**src/rtl/ifu_prefetch_if.sv**
```systemverilog
`default_nettype none
// ============================================================================
// Module : ifu_prefetch_if
// Brief  : Memory fetch, redirect and decoder-side handshake bundle of the
//          instruction prefetch unit.
// Rev    : 1.0  initial release
// ============================================================================
interface ifu_prefetch_if #(
   parameter int ADDR_WIDTH  = 32,
   parameter int INSTR_WIDTH = 32
);
   logic                   mem_req_valid;
   logic                   mem_req_ready;
   logic [ADDR_WIDTH-1:0]  mem_req_addr;
   logic                   mem_rsp_valid;
   logic [INSTR_WIDTH-1:0] mem_rsp_data;
   logic                   redirect_valid;
   logic [ADDR_WIDTH-1:0]  redirect_addr;
   logic                   instr_valid;
   logic                   instr_ready;
   logic [INSTR_WIDTH-1:0] instr_data;
   logic [ADDR_WIDTH-1:0]  instr_pc;
   logic                   misalign_err;

   // Prefetch unit side
   modport master (
      output mem_req_valid, mem_req_addr,
      input  mem_req_ready,
      input  mem_rsp_valid, mem_rsp_data,
      input  redirect_valid, redirect_addr,
      output instr_valid, instr_data, instr_pc,
      input  instr_ready,
      output misalign_err
   );

   // Memory / decoder / branch-unit side
   modport slave (
      input  mem_req_valid, mem_req_addr,
      output mem_req_ready,
      output mem_rsp_valid, mem_rsp_data,
      output redirect_valid, redirect_addr,
      input  instr_valid, instr_data, instr_pc,
      output instr_ready,
      input  misalign_err
   );
endinterface
`default_nettype wire

```
**src/rtl/ifu_prefetch.sv**
```systemverilog
`default_nettype none
// ============================================================================
// Module : ifu_prefetch
// Brief  : Sequential instruction prefetcher with a DEPTH-entry PC-tagged
//          FIFO, credit-limited fetch and flushing redirect.
//          Optional macro PF_MISALIGN_CHECK_EN: flag and align misaligned
//          redirect targets.
// Rev    : 1.0  initial release
// ============================================================================
module ifu_prefetch #(
   parameter int                    ADDR_WIDTH    = 32,
   parameter int                    INSTR_WIDTH   = 32,
   parameter int                    DEPTH         = 4,
   parameter logic [ADDR_WIDTH-1:0] START_ADDRESS = '0,
   parameter int                    CMD_WIDTH     = 4
) (
   input  wire logic       clk,
   input  wire logic       a_reset,
   ifu_prefetch_if.master  bus
);
   localparam int CNT_W = $clog2(DEPTH + 1);
   localparam int PTR_W = $clog2(DEPTH);
   localparam logic [CNT_W:0]        C_DEPTH = (CNT_W + 1)'(DEPTH);
   localparam logic [CNT_W-1:0]      C_CNT1  = CNT_W'(1);
   localparam logic [PTR_W-1:0]      C_PTR1  = PTR_W'(1);
   localparam logic [ADDR_WIDTH-1:0] C_INC   = ADDR_WIDTH'(CMD_WIDTH);

   logic [ADDR_WIDTH-1:0]  fetch_pc_q, fetch_pc_d;
   logic [ADDR_WIDTH-1:0]  rsp_pc_q, rsp_pc_d;
   logic [CNT_W-1:0]       count_q, count_d;
   logic [CNT_W-1:0]       outstanding_q, outstanding_d;
   logic [CNT_W-1:0]       drop_cnt_q, drop_cnt_d;
   logic [PTR_W-1:0]       wr_ptr_q, wr_ptr_d;
   logic [PTR_W-1:0]       rd_ptr_q, rd_ptr_d;
   logic [INSTR_WIDTH-1:0] data_q [DEPTH];
   logic [INSTR_WIDTH-1:0] data_d [DEPTH];
   logic [ADDR_WIDTH-1:0]  pc_q   [DEPTH];
   logic [ADDR_WIDTH-1:0]  pc_d   [DEPTH];

   logic                   req_fire;
   logic                   rsp_fire;
   logic                   enq;
   logic                   deq;
   logic [ADDR_WIDTH-1:0]  redir_addr;

   // Requests are throttled so buffered plus in-flight words never exceed DEPTH
   assign bus.mem_req_valid = (({1'b0, count_q} + {1'b0, outstanding_q}) < C_DEPTH)
                              && !bus.redirect_valid && !a_reset;
   assign bus.mem_req_addr  = fetch_pc_q;
   assign bus.instr_valid   = (count_q != '0);
   assign bus.instr_data    = data_q[rd_ptr_q];
   assign bus.instr_pc      = pc_q[rd_ptr_q];

   assign req_fire = bus.mem_req_valid && bus.mem_req_ready;
   assign rsp_fire = bus.mem_rsp_valid && (outstanding_q != '0);
   assign enq      = rsp_fire && (drop_cnt_q == '0) && !bus.redirect_valid;
   assign deq      = bus.instr_valid && bus.instr_ready && !bus.redirect_valid;

`ifdef PF_MISALIGN_CHECK_EN
   logic misalign_q, misalign_d;

   assign redir_addr = {bus.redirect_addr[ADDR_WIDTH-1:2], 2'b00};
   assign misalign_d = misalign_q
                       | (bus.redirect_valid && (bus.redirect_addr[1:0] != 2'b00));
   assign bus.misalign_err = misalign_q;

   always_ff @(posedge clk or posedge a_reset) begin
      if (a_reset) begin
         misalign_q <= 1'b0;
      end else begin
         misalign_q <= misalign_d;
      end
   end
`else
   assign redir_addr       = bus.redirect_addr;
   assign bus.misalign_err = 1'b0;
`endif

   always_comb begin
      fetch_pc_d    = fetch_pc_q;
      rsp_pc_d      = rsp_pc_q;
      count_d       = count_q;
      outstanding_d = outstanding_q;
      drop_cnt_d    = drop_cnt_q;
      wr_ptr_d      = wr_ptr_q;
      rd_ptr_d      = rd_ptr_q;
      data_d        = data_q;
      pc_d          = pc_q;

      case ({req_fire, rsp_fire})
         2'b10:   outstanding_d = outstanding_q + C_CNT1;
         2'b01:   outstanding_d = outstanding_q - C_CNT1;
         default: outstanding_d = outstanding_q;
      endcase

      if (bus.redirect_valid) begin
         // Everything still in flight after this edge belongs to the old stream
         fetch_pc_d = redir_addr;
         rsp_pc_d   = redir_addr;
         count_d    = '0;
         wr_ptr_d   = '0;
         rd_ptr_d   = '0;
         drop_cnt_d = outstanding_d;
      end else begin
         if (req_fire) begin
            fetch_pc_d = fetch_pc_q + C_INC;
         end
         if (rsp_fire && (drop_cnt_q != '0)) begin
            drop_cnt_d = drop_cnt_q - C_CNT1;
         end
         if (enq) begin
            data_d[wr_ptr_q] = bus.mem_rsp_data;
            pc_d[wr_ptr_q]   = rsp_pc_q;
            wr_ptr_d         = wr_ptr_q + C_PTR1;
            rsp_pc_d         = rsp_pc_q + C_INC;
         end
         if (deq) begin
            rd_ptr_d = rd_ptr_q + C_PTR1;
         end
         case ({enq, deq})
            2'b10:   count_d = count_q + C_CNT1;
            2'b01:   count_d = count_q - C_CNT1;
            default: count_d = count_q;
         endcase
      end
   end

   always_ff @(posedge clk or posedge a_reset) begin
      if (a_reset) begin
         fetch_pc_q    <= START_ADDRESS;
         rsp_pc_q      <= START_ADDRESS;
         count_q       <= '0;
         outstanding_q <= '0;
         drop_cnt_q    <= '0;
         wr_ptr_q      <= '0;
         rd_ptr_q      <= '0;
         for (int i = 0; i < DEPTH; i++) begin
            data_q[i] <= '0;
            pc_q[i]   <= '0;
         end
      end else begin
         fetch_pc_q    <= fetch_pc_d;
         rsp_pc_q      <= rsp_pc_d;
         count_q       <= count_d;
         outstanding_q <= outstanding_d;
         drop_cnt_q    <= drop_cnt_d;
         wr_ptr_q      <= wr_ptr_d;
         rd_ptr_q      <= rd_ptr_d;
         data_q        <= data_d;
         pc_q          <= pc_d;
      end
   end

   a_credit: assert property (@(posedge clk) disable iff (a_reset)
      (({1'b0, count_q} + {1'b0, outstanding_q}) <= C_DEPTH));

endmodule
`default_nettype wire

```
**src/flat_wrapper.sv**
```systemverilog
// flat-port wrapper written by rule: the top's interface ports become plain ports
module ifu_prefetch_flat 
#(
   parameter int                    ADDR_WIDTH    = 32,
   parameter int                    INSTR_WIDTH   = 32,
   parameter int                    DEPTH         = 4,
   parameter logic [ADDR_WIDTH-1:0] START_ADDRESS = '0,
   parameter int                    CMD_WIDTH     = 4
)
  (clk, a_reset, bus_mem_req_valid, bus_mem_req_addr, bus_mem_req_ready, bus_mem_rsp_valid, bus_mem_rsp_data, bus_redirect_valid, bus_redirect_addr, bus_instr_valid, bus_instr_data, bus_instr_pc, bus_instr_ready, bus_misalign_err);
  ifu_prefetch_if #(.ADDR_WIDTH(ADDR_WIDTH), .INSTR_WIDTH(INSTR_WIDTH)) bus_i ();
  input  wire logic clk;
  input  wire logic a_reset;
  output wire logic [$bits(bus_i.mem_req_valid)-1:0] bus_mem_req_valid;
  output wire logic [$bits(bus_i.mem_req_addr)-1:0] bus_mem_req_addr;
  input wire logic [$bits(bus_i.mem_req_ready)-1:0] bus_mem_req_ready;
  input wire logic [$bits(bus_i.mem_rsp_valid)-1:0] bus_mem_rsp_valid;
  input wire logic [$bits(bus_i.mem_rsp_data)-1:0] bus_mem_rsp_data;
  input wire logic [$bits(bus_i.redirect_valid)-1:0] bus_redirect_valid;
  input wire logic [$bits(bus_i.redirect_addr)-1:0] bus_redirect_addr;
  output wire logic [$bits(bus_i.instr_valid)-1:0] bus_instr_valid;
  output wire logic [$bits(bus_i.instr_data)-1:0] bus_instr_data;
  output wire logic [$bits(bus_i.instr_pc)-1:0] bus_instr_pc;
  input wire logic [$bits(bus_i.instr_ready)-1:0] bus_instr_ready;
  output wire logic [$bits(bus_i.misalign_err)-1:0] bus_misalign_err;
  assign bus_mem_req_valid = bus_i.mem_req_valid;
  assign bus_mem_req_addr = bus_i.mem_req_addr;
  assign bus_i.mem_req_ready = bus_mem_req_ready;
  assign bus_i.mem_rsp_valid = bus_mem_rsp_valid;
  assign bus_i.mem_rsp_data = bus_mem_rsp_data;
  assign bus_i.redirect_valid = bus_redirect_valid;
  assign bus_i.redirect_addr = bus_redirect_addr;
  assign bus_instr_valid = bus_i.instr_valid;
  assign bus_instr_data = bus_i.instr_data;
  assign bus_instr_pc = bus_i.instr_pc;
  assign bus_i.instr_ready = bus_instr_ready;
  assign bus_misalign_err = bus_i.misalign_err;
  ifu_prefetch #(.ADDR_WIDTH(ADDR_WIDTH), .INSTR_WIDTH(INSTR_WIDTH), .DEPTH(DEPTH), .START_ADDRESS(START_ADDRESS), .CMD_WIDTH(CMD_WIDTH)) u_core (.clk(clk), .a_reset(a_reset), .bus(bus_i));
endmodule
```
**config.mk**
```make
export PLATFORM = ihp-sg13g2
export DESIGN_NAME = ifu_prefetch_flat
export DESIGN_NICKNAME = d
export VERILOG_FILES = /design/src/rtl/ifu_prefetch_if.sv /design/src/rtl/ifu_prefetch.sv /design/src/flat_wrapper.sv
export SDC_FILE = /design/constraint.sdc
export NUM_CORES = 1
export LEC_CHECK = 0
export ABC_CLOCK_PERIOD_IN_PS = 9490
export BUFFER_PORTS_ARGS = -buffer_cell sg13g2_buf_2
export CAP_MARGIN = 20
export CORE_MARGIN = 18
export CORE_UTILIZATION = 60
export CTS_BUF_LIST = sg13g2_buf_4
export CTS_CLUSTER_SIZE = 5
export DETAILED_ROUTE_END_ITERATION = 16
export PLACE_DENSITY = 0.84
export SKIP_LAST_GASP = 1
export SLEW_MARGIN = 10
export SYNTH_ARGS = -nofsm -noshare
export SYNTH_HDL_FRONTEND = slang
export SYNTH_SLANG_ARGS = --single-unit
```
**constraint.sdc**
```tcl
create_clock -name clk -period 9.49 [get_ports clk]
set_input_delay 1.4235 -clock clk [delete_from_list [all_inputs] [get_ports clk]]
set_output_delay 1.4235 -clock clk [all_outputs]
set_load 0.02 [all_outputs]
```
==> impl_metrics.tcl, run 1 <==
set metrics [dict create \
    status "complete, but fails checks" \
    crit_path_frequent_cell "buf_1" \
    finalSetupViolCount 0 \
    drt-total-wl_um 51400 \
    yosysSeqAreaShare_pct 56.5 \
    antennaDiodeCount 0 \
    fin_worst_skew_ns 0.0144 \
    netlist_instances 1193 \
    cp.arrival_ns 2.50 \
    drc_errors 0 \
    io_buffers 167 \
    slowest_delay_ns 0.38 \
    core_area_sq_um 47100 \
    cts.htree.levels 4 \
    fin_ws_ns 5.57 \
    holdPathStages 2 \
    die_h_um 255 \
    hold_viol 0 \
    die_w_um 255 \
    synth_mux_area_share_pct 25.3 \
    hold_path_class "flip-flop to flip-flop" \
    drtIter0Drc 518 \
    syn-num-nets 1263 \
    via_count 10300 \
    cp-start-kind "flip-flop" \
    nFillCells 1997 \
    synthesis.area_sq_um 28700 \
    path_class "flip-flop to output pin" \
    min_to "u_core.pc_q[89]" \
    avgSynthCellArea_sq_um 24.0 \
    dr.pass1.iters 5 \
    area_growth_pct 9.99 \
    dp_hpwl_um 38400 \
    synthXorXnorAreaFrac_pct 1.92 \
    slowest_stage "buf_1" \
    leakagePower_nw 1190 \
    cp_top_family "buffers and inverters" \
    critPathBufInv 5 \
    synth_top_area_cell "dfrbpq_1" \
    dp_slack_ns 5.66 \
    clock_path_buffers 3 \
    path_max_fanout 8 \
    tightest_slew_ns 0.830 \
    rsz0062_at_grt "no" \
    maxCapViolCount 0 \
    routed_via_density 6.92 \
    r2r_cells 7 \
    synth.distinct_cells 34 \
    final.min_clock_period_ns 3.92 \
    worstHoldStart "u_core.pc_q[89]" \
    cts_tree "built" \
    drv_fanout 1 \
    drv_slew 0 \
    tns_ns 0 \
    r2r_end "u_core.data_q[100]" \
    grt_pass1_wl_um 79600 \
    layout.area.seq_sq_um 16200 \
    yosysMostFrequentCell "dfrbpq_1" \
    synth_top_area_share_pct 56.5 \
    required_ns 8.07 \
    taps 0 \
    cts_hold_buf 0 \
    drive_above_1_share_pct 18.1 \
    clkTransAtPathRegs_ns 0.04 \
    synth_compound_area_share_pct 2.75 \
    power.density_nw_per_um2 113 \
    violations "fanout limit" \
    fp-row-count 57 \
    grt_usage_pct 10.3 \
    cts_root_buf "buf_4" \
    grt_pass1_vias 11200 \
    cts-resized-gates 0 \
    path_cells "buf_1 -> buf_1 -> buf_1 -> buf_1 -> mux4_1 -> buf_2" \
    die_area_sq_um 64800 \
    nets 1549 \
    io_pins 169 \
    relSlewSlack_pct 66.9 \
    ys_warn_count 1 \
    cp-end-kind "output pin" \
    synth_simple_gate_area_share_pct 9.06 \
    crit-reg2reg-launch "u_core.outstanding_q[2]" \
    clock_latency_ns 0.43 \
    overflow 0 \
    antenna_left 0 \
    fmax_mhz 255 \
    numClockSinks 331 \
    cts_setup_buffers 0 \
    start_util_pct 61.0 \
    routabilityCongestion 0.545 \
    cts_made_buffers 84 \
    ys_ff_latch 331 \
    synth.cells.most_frequent "dfrbpq_1 (331), mux2_1 (265), mux4_1 (64)" \
    wl_per_cell_um 34.4 \
    multi_input_area_sq_um 11200 \
    synth_comb_area_leader "multiplexers" \
    antenna_found_initial 0 \
    finalCritPeriodShare_pct 41.3 \
    irDropWorstVdd_uv 1300 \
    rrSetupSlack_ns 6.99 \
    grt_max_degree 17 \
    synthFlopType "dfrbpq_1" \
    netlist_top_cells_area "dfrbpq_1 (57%), mux2_1 (17%), mux4_1 (8.5%)" \
]
-- cells by family after synthesis --
| group | Yosys count |
|---|---|
| xor+xnor | 38 |
| other cells | 1 |
| simple gates | 274 |
| mux | 329 |
| buf+inv | 136 |
| compound gates | 84 |
| flops | 331 |
-- worst min-delay path: stages (launching register included) --
cell and delay, ns:
dfrbpq_1 0.18, nand2_1 0.04, o21ai_1 0.04
-- flip-flops by register name (all words and copies together) (netlist names) --
| register | count |
|---|---|
| u_core.data_q | 128 |
| u_core.pc_q | 128 |
| u_core.bus.mem_req_addr | 31 |
| u_core.rsp_pc_q | 31 |
| u_core.count_q | 3 |
| u_core.drop_cnt_q | 3 |
| u_core.outstanding_q | 3 |
| u_core.rd_ptr_q | 2 |
| u_core.wr_ptr_q | 2 |
-- metrics by stage --
stage	hold slack, ns	power, mW	cell area [sq um]	std cells	util (%)
after CTS	0.287	3.59	31500	1493	67.0
after global routing	0.298	3.70	31500	1493	67.0
after global placement	0.271	2.87	30100	1393	64.0
after floorplan	0.262	2.69	28700	1193	-
after detailed placement	0.275	2.89	30100	1393	64.0
final	0.288	3.58	31500	1493	67.0
-- cell type report --
class / count / share of cell area, %
Clock inverter: 3 / 0.0575
Multi-Input combinational cell: 725 / 35.5
Tie cell: 1 / 0.0230
Inverter: 19 / 0.345
Timing Repair Buffer: 317 / 8.25
Clock buffer: 97 / 4.46
Sequential cell: 331 / 51.4
-- worst max-delay path by stage --
stage | start | end | depth (start not counted)
detailed placement | bus_mem_rsp_valid | u_core.data_q[102] | 8
finish | u_core.rd_ptr_q[0] | bus_instr_data[3] | 6
global route | u_core.rd_ptr_q[0] | bus_instr_data[3] | 6
global placement | bus_mem_rsp_valid | u_core.data_q[104] | 8
floorplan | a_reset | u_core.bus.mem_req_addr[0] | 1
CTS | u_core.rd_ptr_q[0] | bus_instr_data[3] | 6
-- per-layer routing --
| layer | track usage [%] | wire, um | up-vias |
|---|---|---|---|
| Metal4 | 0.0334 | 1080 | 2 |
| Metal3 | 17.7 | 24600 | 201 |
| Metal2 | 24.1 | 25700 | 4870 |
| Metal5 | 0 | 2 | - |
| Metal1 | - | - | 5254 |
-- where the power goes --
| group | switching [mW] | internal [mW] | total (mW) |
|---|---|---|---|
| clock | 0.340 | 0.373 | 0.714 |
| sequential | 0.0932 | 2.15 | 2.24 |
| combinational | 0.288 | 0.335 | 0.622 |
| total | 0.720 | 2.86 | 3.58 |
-- placed cells by master, fill, tap and decap left out, drive strengths merged, types with 2 or more instances in the layout --
cell type | Yosys | layout
nand4 | 25 | 25
mux4 | 64 | 64
xor2 | 24 | 24
a21o | 2 | 2
nand2b | 5 | 5
or2 | 7 | 7
o21ai | 60 | 60
nor2b | 19 | 19
nand3b | 11 | 11
nor4 | 24 | 24
nor2 | 25 | 25
and3 | 2 | 2
inv | 19 | 22
mux2 | 265 | 265
nand3 | 52 | 52
a22oi | 11 | 11
and4 | 6 | 6
nor3 | 13 | 13
dfrbpq | 331 | 331
nand2 | 63 | 63
or4 | 10 | 10
and2 | 6 | 6
xnor2 | 14 | 14
buf | 117 | 414
or3 | 6 | 6
a21oi | 11 | 11
Note: power is estimated with default switching activity, not from simulation.
==> inputs of run 2 (changes only) <==
ABC_AREA = 1   (was default)
ABC_CLOCK_PERIOD_IN_PS = 3400   (was 9490)
CORE_UTILIZATION = 54   (was 60)
PLACE_DENSITY = 0.8   (was 0.84)
clock period = 3.4 ns   (was 9.49 ns; I/O delays follow)
==> impl_metrics.tcl, run 2 <==
set metrics [dict create \
    status "complete, but fails checks" \
    violations "fanout limit" \
    core_area_sq_um 51700 \
    fp-row-count 60 \
    required_ns 3.72 \
    drv_slew 0 \
    clock_path_buffers 3 \
    grt_pass1_vias 13800 \
    synth.distinct_cells 29 \
    irDropWorstVdd_uv 5340 \
    wl_metal4_um 1690 \
    path_class "flip-flop to flip-flop" \
    drv_fanout 1 \
    place_area_sq_um 30500 \
    netlist_instances 1750 \
    cts-resized-gates 0 \
    relSlewSlack_pct 83.8 \
    synth.cells.most_frequent "nand2_1 (383), dfrbpq_1 (331), o21ai_1 (259)" \
    synth_top_area_share_pct 57.6 \
    start_util_pct 54.4 \
    cts_tree "built" \
    cp-start-kind "flip-flop" \
    clkTransAtPathRegs_ns 0.04 \
    yosysSeqAreaShare_pct 57.6 \
    finalCritPeriodShare_pct 78.1 \
    cts.htree.levels 4 \
    grt_pass1_wl_um 90100 \
    routabilityCongestion 0.553 \
    syn-num-nets 1820 \
    maxCapViolCount 0 \
    final.min_clock_period_ns 2.66 \
    grt_max_degree 17 \
    final_common_cell "nand2_1" \
    die_area_sq_um 69900 \
    die_h_um 264 \
    nFillCells 2681 \
    power.density_nw_per_um2 349 \
    cts_root_buf "buf_4" \
    overflow 0 \
    dp_slack_ns 0.775 \
    dr.pass1.iters 5 \
    rrSetupSlack_ns 0.74 \
    tightest_slew_ns 0.406 \
    finalSetupViolCount 0 \
    ys_warn_count 1 \
    finalInstanceArea_sq_um 31900 \
    cts_made_buffers 85 \
    io_pins 169 \
    layout.cells.non_filler 2131 \
    drive_above_1_share_pct 14.0 \
    routed_via_density 6.37 \
    path_max_fanout 5 \
    io_buffers 167 \
    tns_ns 0 \
    yosysMostFrequentCell "nand2_1" \
    wl_metal2_um 29000 \
    wl_per_cell_um 26.8 \
    antenna_found_initial 0 \
    antenna_left 0 \
    area_growth_pct 13.4 \
    fmax_mhz 377 \
    synthesis.area_sq_um 28200 \
    via_count 13600 \
    netlist_top_cells_area "dfrbpq_1 (58%), nand2_1 (9.9%), o21ai_1 (8.3%)" \
    nets 2184 \
    layout_common_cells "nand2_1 (383), dfrbpq_1 (331), o21ai_1 (259)" \
    rsz0062_at_grt "no" \
    synthFlopType "dfrbpq_1" \
    die_w_um 264 \
    dp_hpwl_um 43200 \
    drtIter0Drc 763 \
    hold_path_class "primary input to flip-flop" \
    drt-total-wl_um 57100 \
    dr_wl_metal3_um 26400 \
    largestRegisters "u_core.data_q x128, u_core.pc_q x128" \
    hold_viol 0 \
    cts_setup_buffers 0 \
    fin_worst_skew_ns 0.0220 \
    dp_cells 2027 \
    antennaDiodeCount 0 \
    drc_errors 0 \
    grt_usage_pct 10.6 \
    clock_latency_ns 0.43 \
    numClockSinks 331 \
    cp.arrival_ns 2.97 \
    avgSynthCellArea_sq_um 16.1 \
    fin_ws_ns 0.744 \
    cp-end-kind "flip-flop" \
    taps 0 \
    leakagePower_nw 1390 \
    synth_top_area_cell "dfrbpq_1" \
    ys_ff_latch 331 \
    cts_hold_buf 0 \
]
[run 2: changes by cell type in the layout (fill, tap and decap cells not counted), sizes merged, moves of 64 or more]
cell	previous run	this run
buf	414	502
a21oi	11	230
a22oi	11	101
nand2	63	389
mux4	64	0
mux2	265	0
o21ai	60	259
inv	22	115
[run 2: layout make-up]
type / instances / area, sq um / area share, %
Clock buffer: 97 / 1410 / 4.41
Clock inverter: 7 / 43.5 / 0.136
Inverter: 108 / 599 / 1.88
Multi-Input combinational cell: 1182 / 10400 / 32.5
Sequential cell: 331 / 16200 / 50.8
Tie cell: 1 / 7.26 / 0.0227
Timing Repair Buffer: 405 / 3260 / 10.2
[run 2: report_power, final]
part	internal, mW	switching (mW)
Combinational	0.837	1.53
Clock	1.05	0.976
Sequential	6.41	0.347
Total	8.29	2.85
[run 2: final timing paths]
kind | from | endpoint | cells past startpoint
worst max-delay path | u_core.bus.mem_req_addr[3] | u_core.bus.mem_req_addr[31] | 15
worst min-delay path | bus_redirect_addr[0] | u_core.bus.mem_req_addr[0] | 3
worst max register to register | u_core.bus.mem_req_addr[3] | u_core.bus.mem_req_addr[31] | 15
worst min register to register | u_core.data_q[105] | u_core.data_q[105] | 2
max in group asynchronous | a_reset | u_core.data_q[89] | 9
min in group asynchronous | a_reset | u_core.outstanding_q[0] | 3
[run 2: cells by family (layout without fill, tap and decap cells)]
family,Yosys count,after routing,synth area share [%]
other cells,1,1,0.0258
flops,331,331,57.6
xor+xnor,34,34,1.75
compound gates,591,591,19.7
buf+inv,236,617,5.50
simple gates,557,557,15.4
[run 2: layer usage]
layer	share of wire [%]	vias up	GRT usage [%]
Metal3	46	313	17.4
Metal5	0.0053	-	0
Metal4	3.0	2	0.154
Metal2	51	6310	25.6
Metal1	-	6948	-
[run 2: metrics by stage]
step                      power (mW)  util [%]  hold slack [ns]
after floorplan                 8.20         -            0.268
after global placement          9.08      58.9            0.277
after detailed placement        9.17      58.9            0.281
after CTS                       11.2      61.7            0.215
after global routing            11.6      61.7            0.188
final                           11.1      61.7            0.241
[run 2: worst max-delay path, stage by stage (launching register included)]
cell	delay, ns
dfrbpq_1	0.23
nand2_2	0.10
nor3_2	0.15
nand4_1	0.23
nor3_2	0.17
nand4_1	0.25
nor3_2	0.16
nand4_1	0.34
nor3_2	0.17
nand4_1	0.21
nor3_2	0.20
nand3_1	0.14
nand2_1	0.06
nand2_1	0.07
nand2_2	0.04
nand2_2	0.04
==> inputs of run 3 (changes only) <==
ABC_CLOCK_PERIOD_IN_PS = 2500   (was 3400)
CORE_UTILIZATION = 60   (was 54)
PLACE_DENSITY = 0.84   (was 0.8)
clock period = 2.5 ns   (was 3.4 ns; I/O delays follow)
==> impl_metrics.tcl, run 3 (same netlist as run 2, synthesis figures left out) <==
set metrics [dict create \
    fin_worst_skew_ns 0.0178 \
    whs_ns 0.110 \
    path_max_fanout 5 \
    fp-row-count 57 \
    die_w_um 253 \
    dp_cells 2035 \
    clkTransAtPathRegs_ns 0.04 \
    drive_above_1_share_pct 15.1 \
    tightest_slew_ns 0.459 \
    drc_errors 0 \
    area_growth_pct 15.2 \
    path_class "flip-flop to flip-flop" \
    wl_per_cell_um 26.9 \
    rsz0062_at_grt "yes" \
    grt_usage_pct 11.7 \
    layout.cells.non_filler 2185 \
    nets 2242 \
    antenna_left 0 \
    drt-total-wl_um 58900 \
    grt_pass1_wl_um 91400 \
    cts.htree.levels 4 \
    drtIter0Drc 965 \
    drv_fanout 1 \
    finalInstanceArea_sq_um 32400 \
    core_area_sq_um 46500 \
    drv_slew 0 \
    violations "fanout limit, setup timing" \
    cts_made_buffers 84 \
    hold_path_class "primary input to flip-flop" \
    relSlewSlack_pct 81.7 \
    hold_viol 0 \
    final.min_clock_period_ns 2.52 \
    dp_hpwl_um 43500 \
    irDropWorstVdd_uv 15200 \
    grt_pass1_vias 13900 \
    routed_via_density 6.44 \
    taps 0 \
    via_count 14100 \
    cts_root_buf "buf_4" \
    cp.arrival_ns 2.82 \
    finalSetupViolCount 1 \
    fmax_mhz 397 \
    largestRegisters "u_core.data_q x128, u_core.pc_q x128" \
    antennaDiodeCount 0 \
    finalCritPeriodShare_pct 101 \
    final_common_cell "nand2_1" \
    overflow 0 \
    start_util_pct 60.5 \
    dp_slack_ns 0.0700 \
    dr.pass1.iters 5 \
    leakagePower_nw 1070 \
    status "complete, but fails checks" \
    die_h_um 253 \
    maxCapViolCount 0 \
    fin_ws_ns -0.0188 \
    required_ns 2.80 \
    cts_tree "built" \
    power.density_nw_per_um2 468 \
    antenna_found_initial 0 \
    place_area_sq_um 30600 \
    clock_path_buffers 3 \
    io_pins 169 \
    io_buffers 167 \
    cp-end-kind "flip-flop" \
    routabilityCongestion 0.550 \
    die_area_sq_um 63800 \
    grt_max_degree 17 \
    numClockSinks 331 \
    layout_common_cells "nand2_1 (382), dfrbpq_1 (328), buf_1 (264)" \
    tns_ns -0.0188 \
    clock_latency_ns 0.44 \
    cts_hold_buf 0 \
    cp-start-kind "flip-flop" \
]
-- run 3: per-stage QoR --
stage | power, mW | util (%)
after floorplan | 11.1 | -
after global placement | 12.3 | 65.8
after detailed placement | 12.5 | 65.8
after CTS | 15.2 | 68.8
after global routing | 15.8 | 69.7
final | 15.2 | 69.7
-- run 3: repair_timing --
| action | CTS | global route |
|---|---|---|
| gates resized for setup | 0 | 7 |
| endpoints found under the hold margin | 0 | 0 |
| setup buffers | 0 | 51 |
| endpoints found under the setup margin | 0 | 10 |
-- run 3: per-layer routing --
layer	GRT usage [%]	vias up	routed length, um
Metal1	-	7037	-
Metal2	29.0	6582	30000
Metal3	18.3	460	26100
Metal4	0.486	0	2840
Metal5	0	-	0
-- run 3: path summary, 6_finish.rpt --
path / start / slack, ns / depth (start not counted) / end
max in group asynchronous: a_reset / 1.03 / 8 / u_core.data_q[12]
setup reg to reg: u_core.bus.mem_req_addr[3] / -0.02 / 13 / u_core.bus.mem_req_addr[28]
hold reg to reg: u_core.pc_q[96] / 0.29 / 2 / u_core.pc_q[96]
hold / removal: bus_redirect_addr[1] / 0.11 / 3 / u_core.rsp_pc_q[1]
min in group asynchronous: a_reset / 0.17 / 2 / u_core.bus.mem_req_addr[25]
setup / recovery: u_core.bus.mem_req_addr[3] / -0.02 / 13 / u_core.bus.mem_req_addr[28]
-- run 3: critical path, stage by stage (launching register included) --
cell and delay (ns):
dfrbpq_2 0.21, nand2_2 0.07, nor3_2 0.18, nand4_1 0.25, nor3_2 0.19, nand4_1 0.21
nor3_2 0.15, nand4_1 0.25, buf_2 0.16, nor4_2 0.19, nand4_1 0.26, nor2_1 0.10
o21ai_1 0.08, o21ai_1 0.09
-- run 3: cell type report --
cell class	instances	area (sq um)
Clock buffer	97	1410
Clock inverter	2	16.3
Fill cell	2156	14100
Inverter	108	610
Multi-Input combinational cell	1182	10400
Sequential cell	331	16200
Tie cell	1	7.26
Timing Repair Buffer	464	3780
-- run 3: where the power goes --
group	internal (mW)	total [mW]	switching, mW
logic	1.15	3.25	2.10
registers	8.72	9.20	0.478
clock network	1.42	2.72	1.30
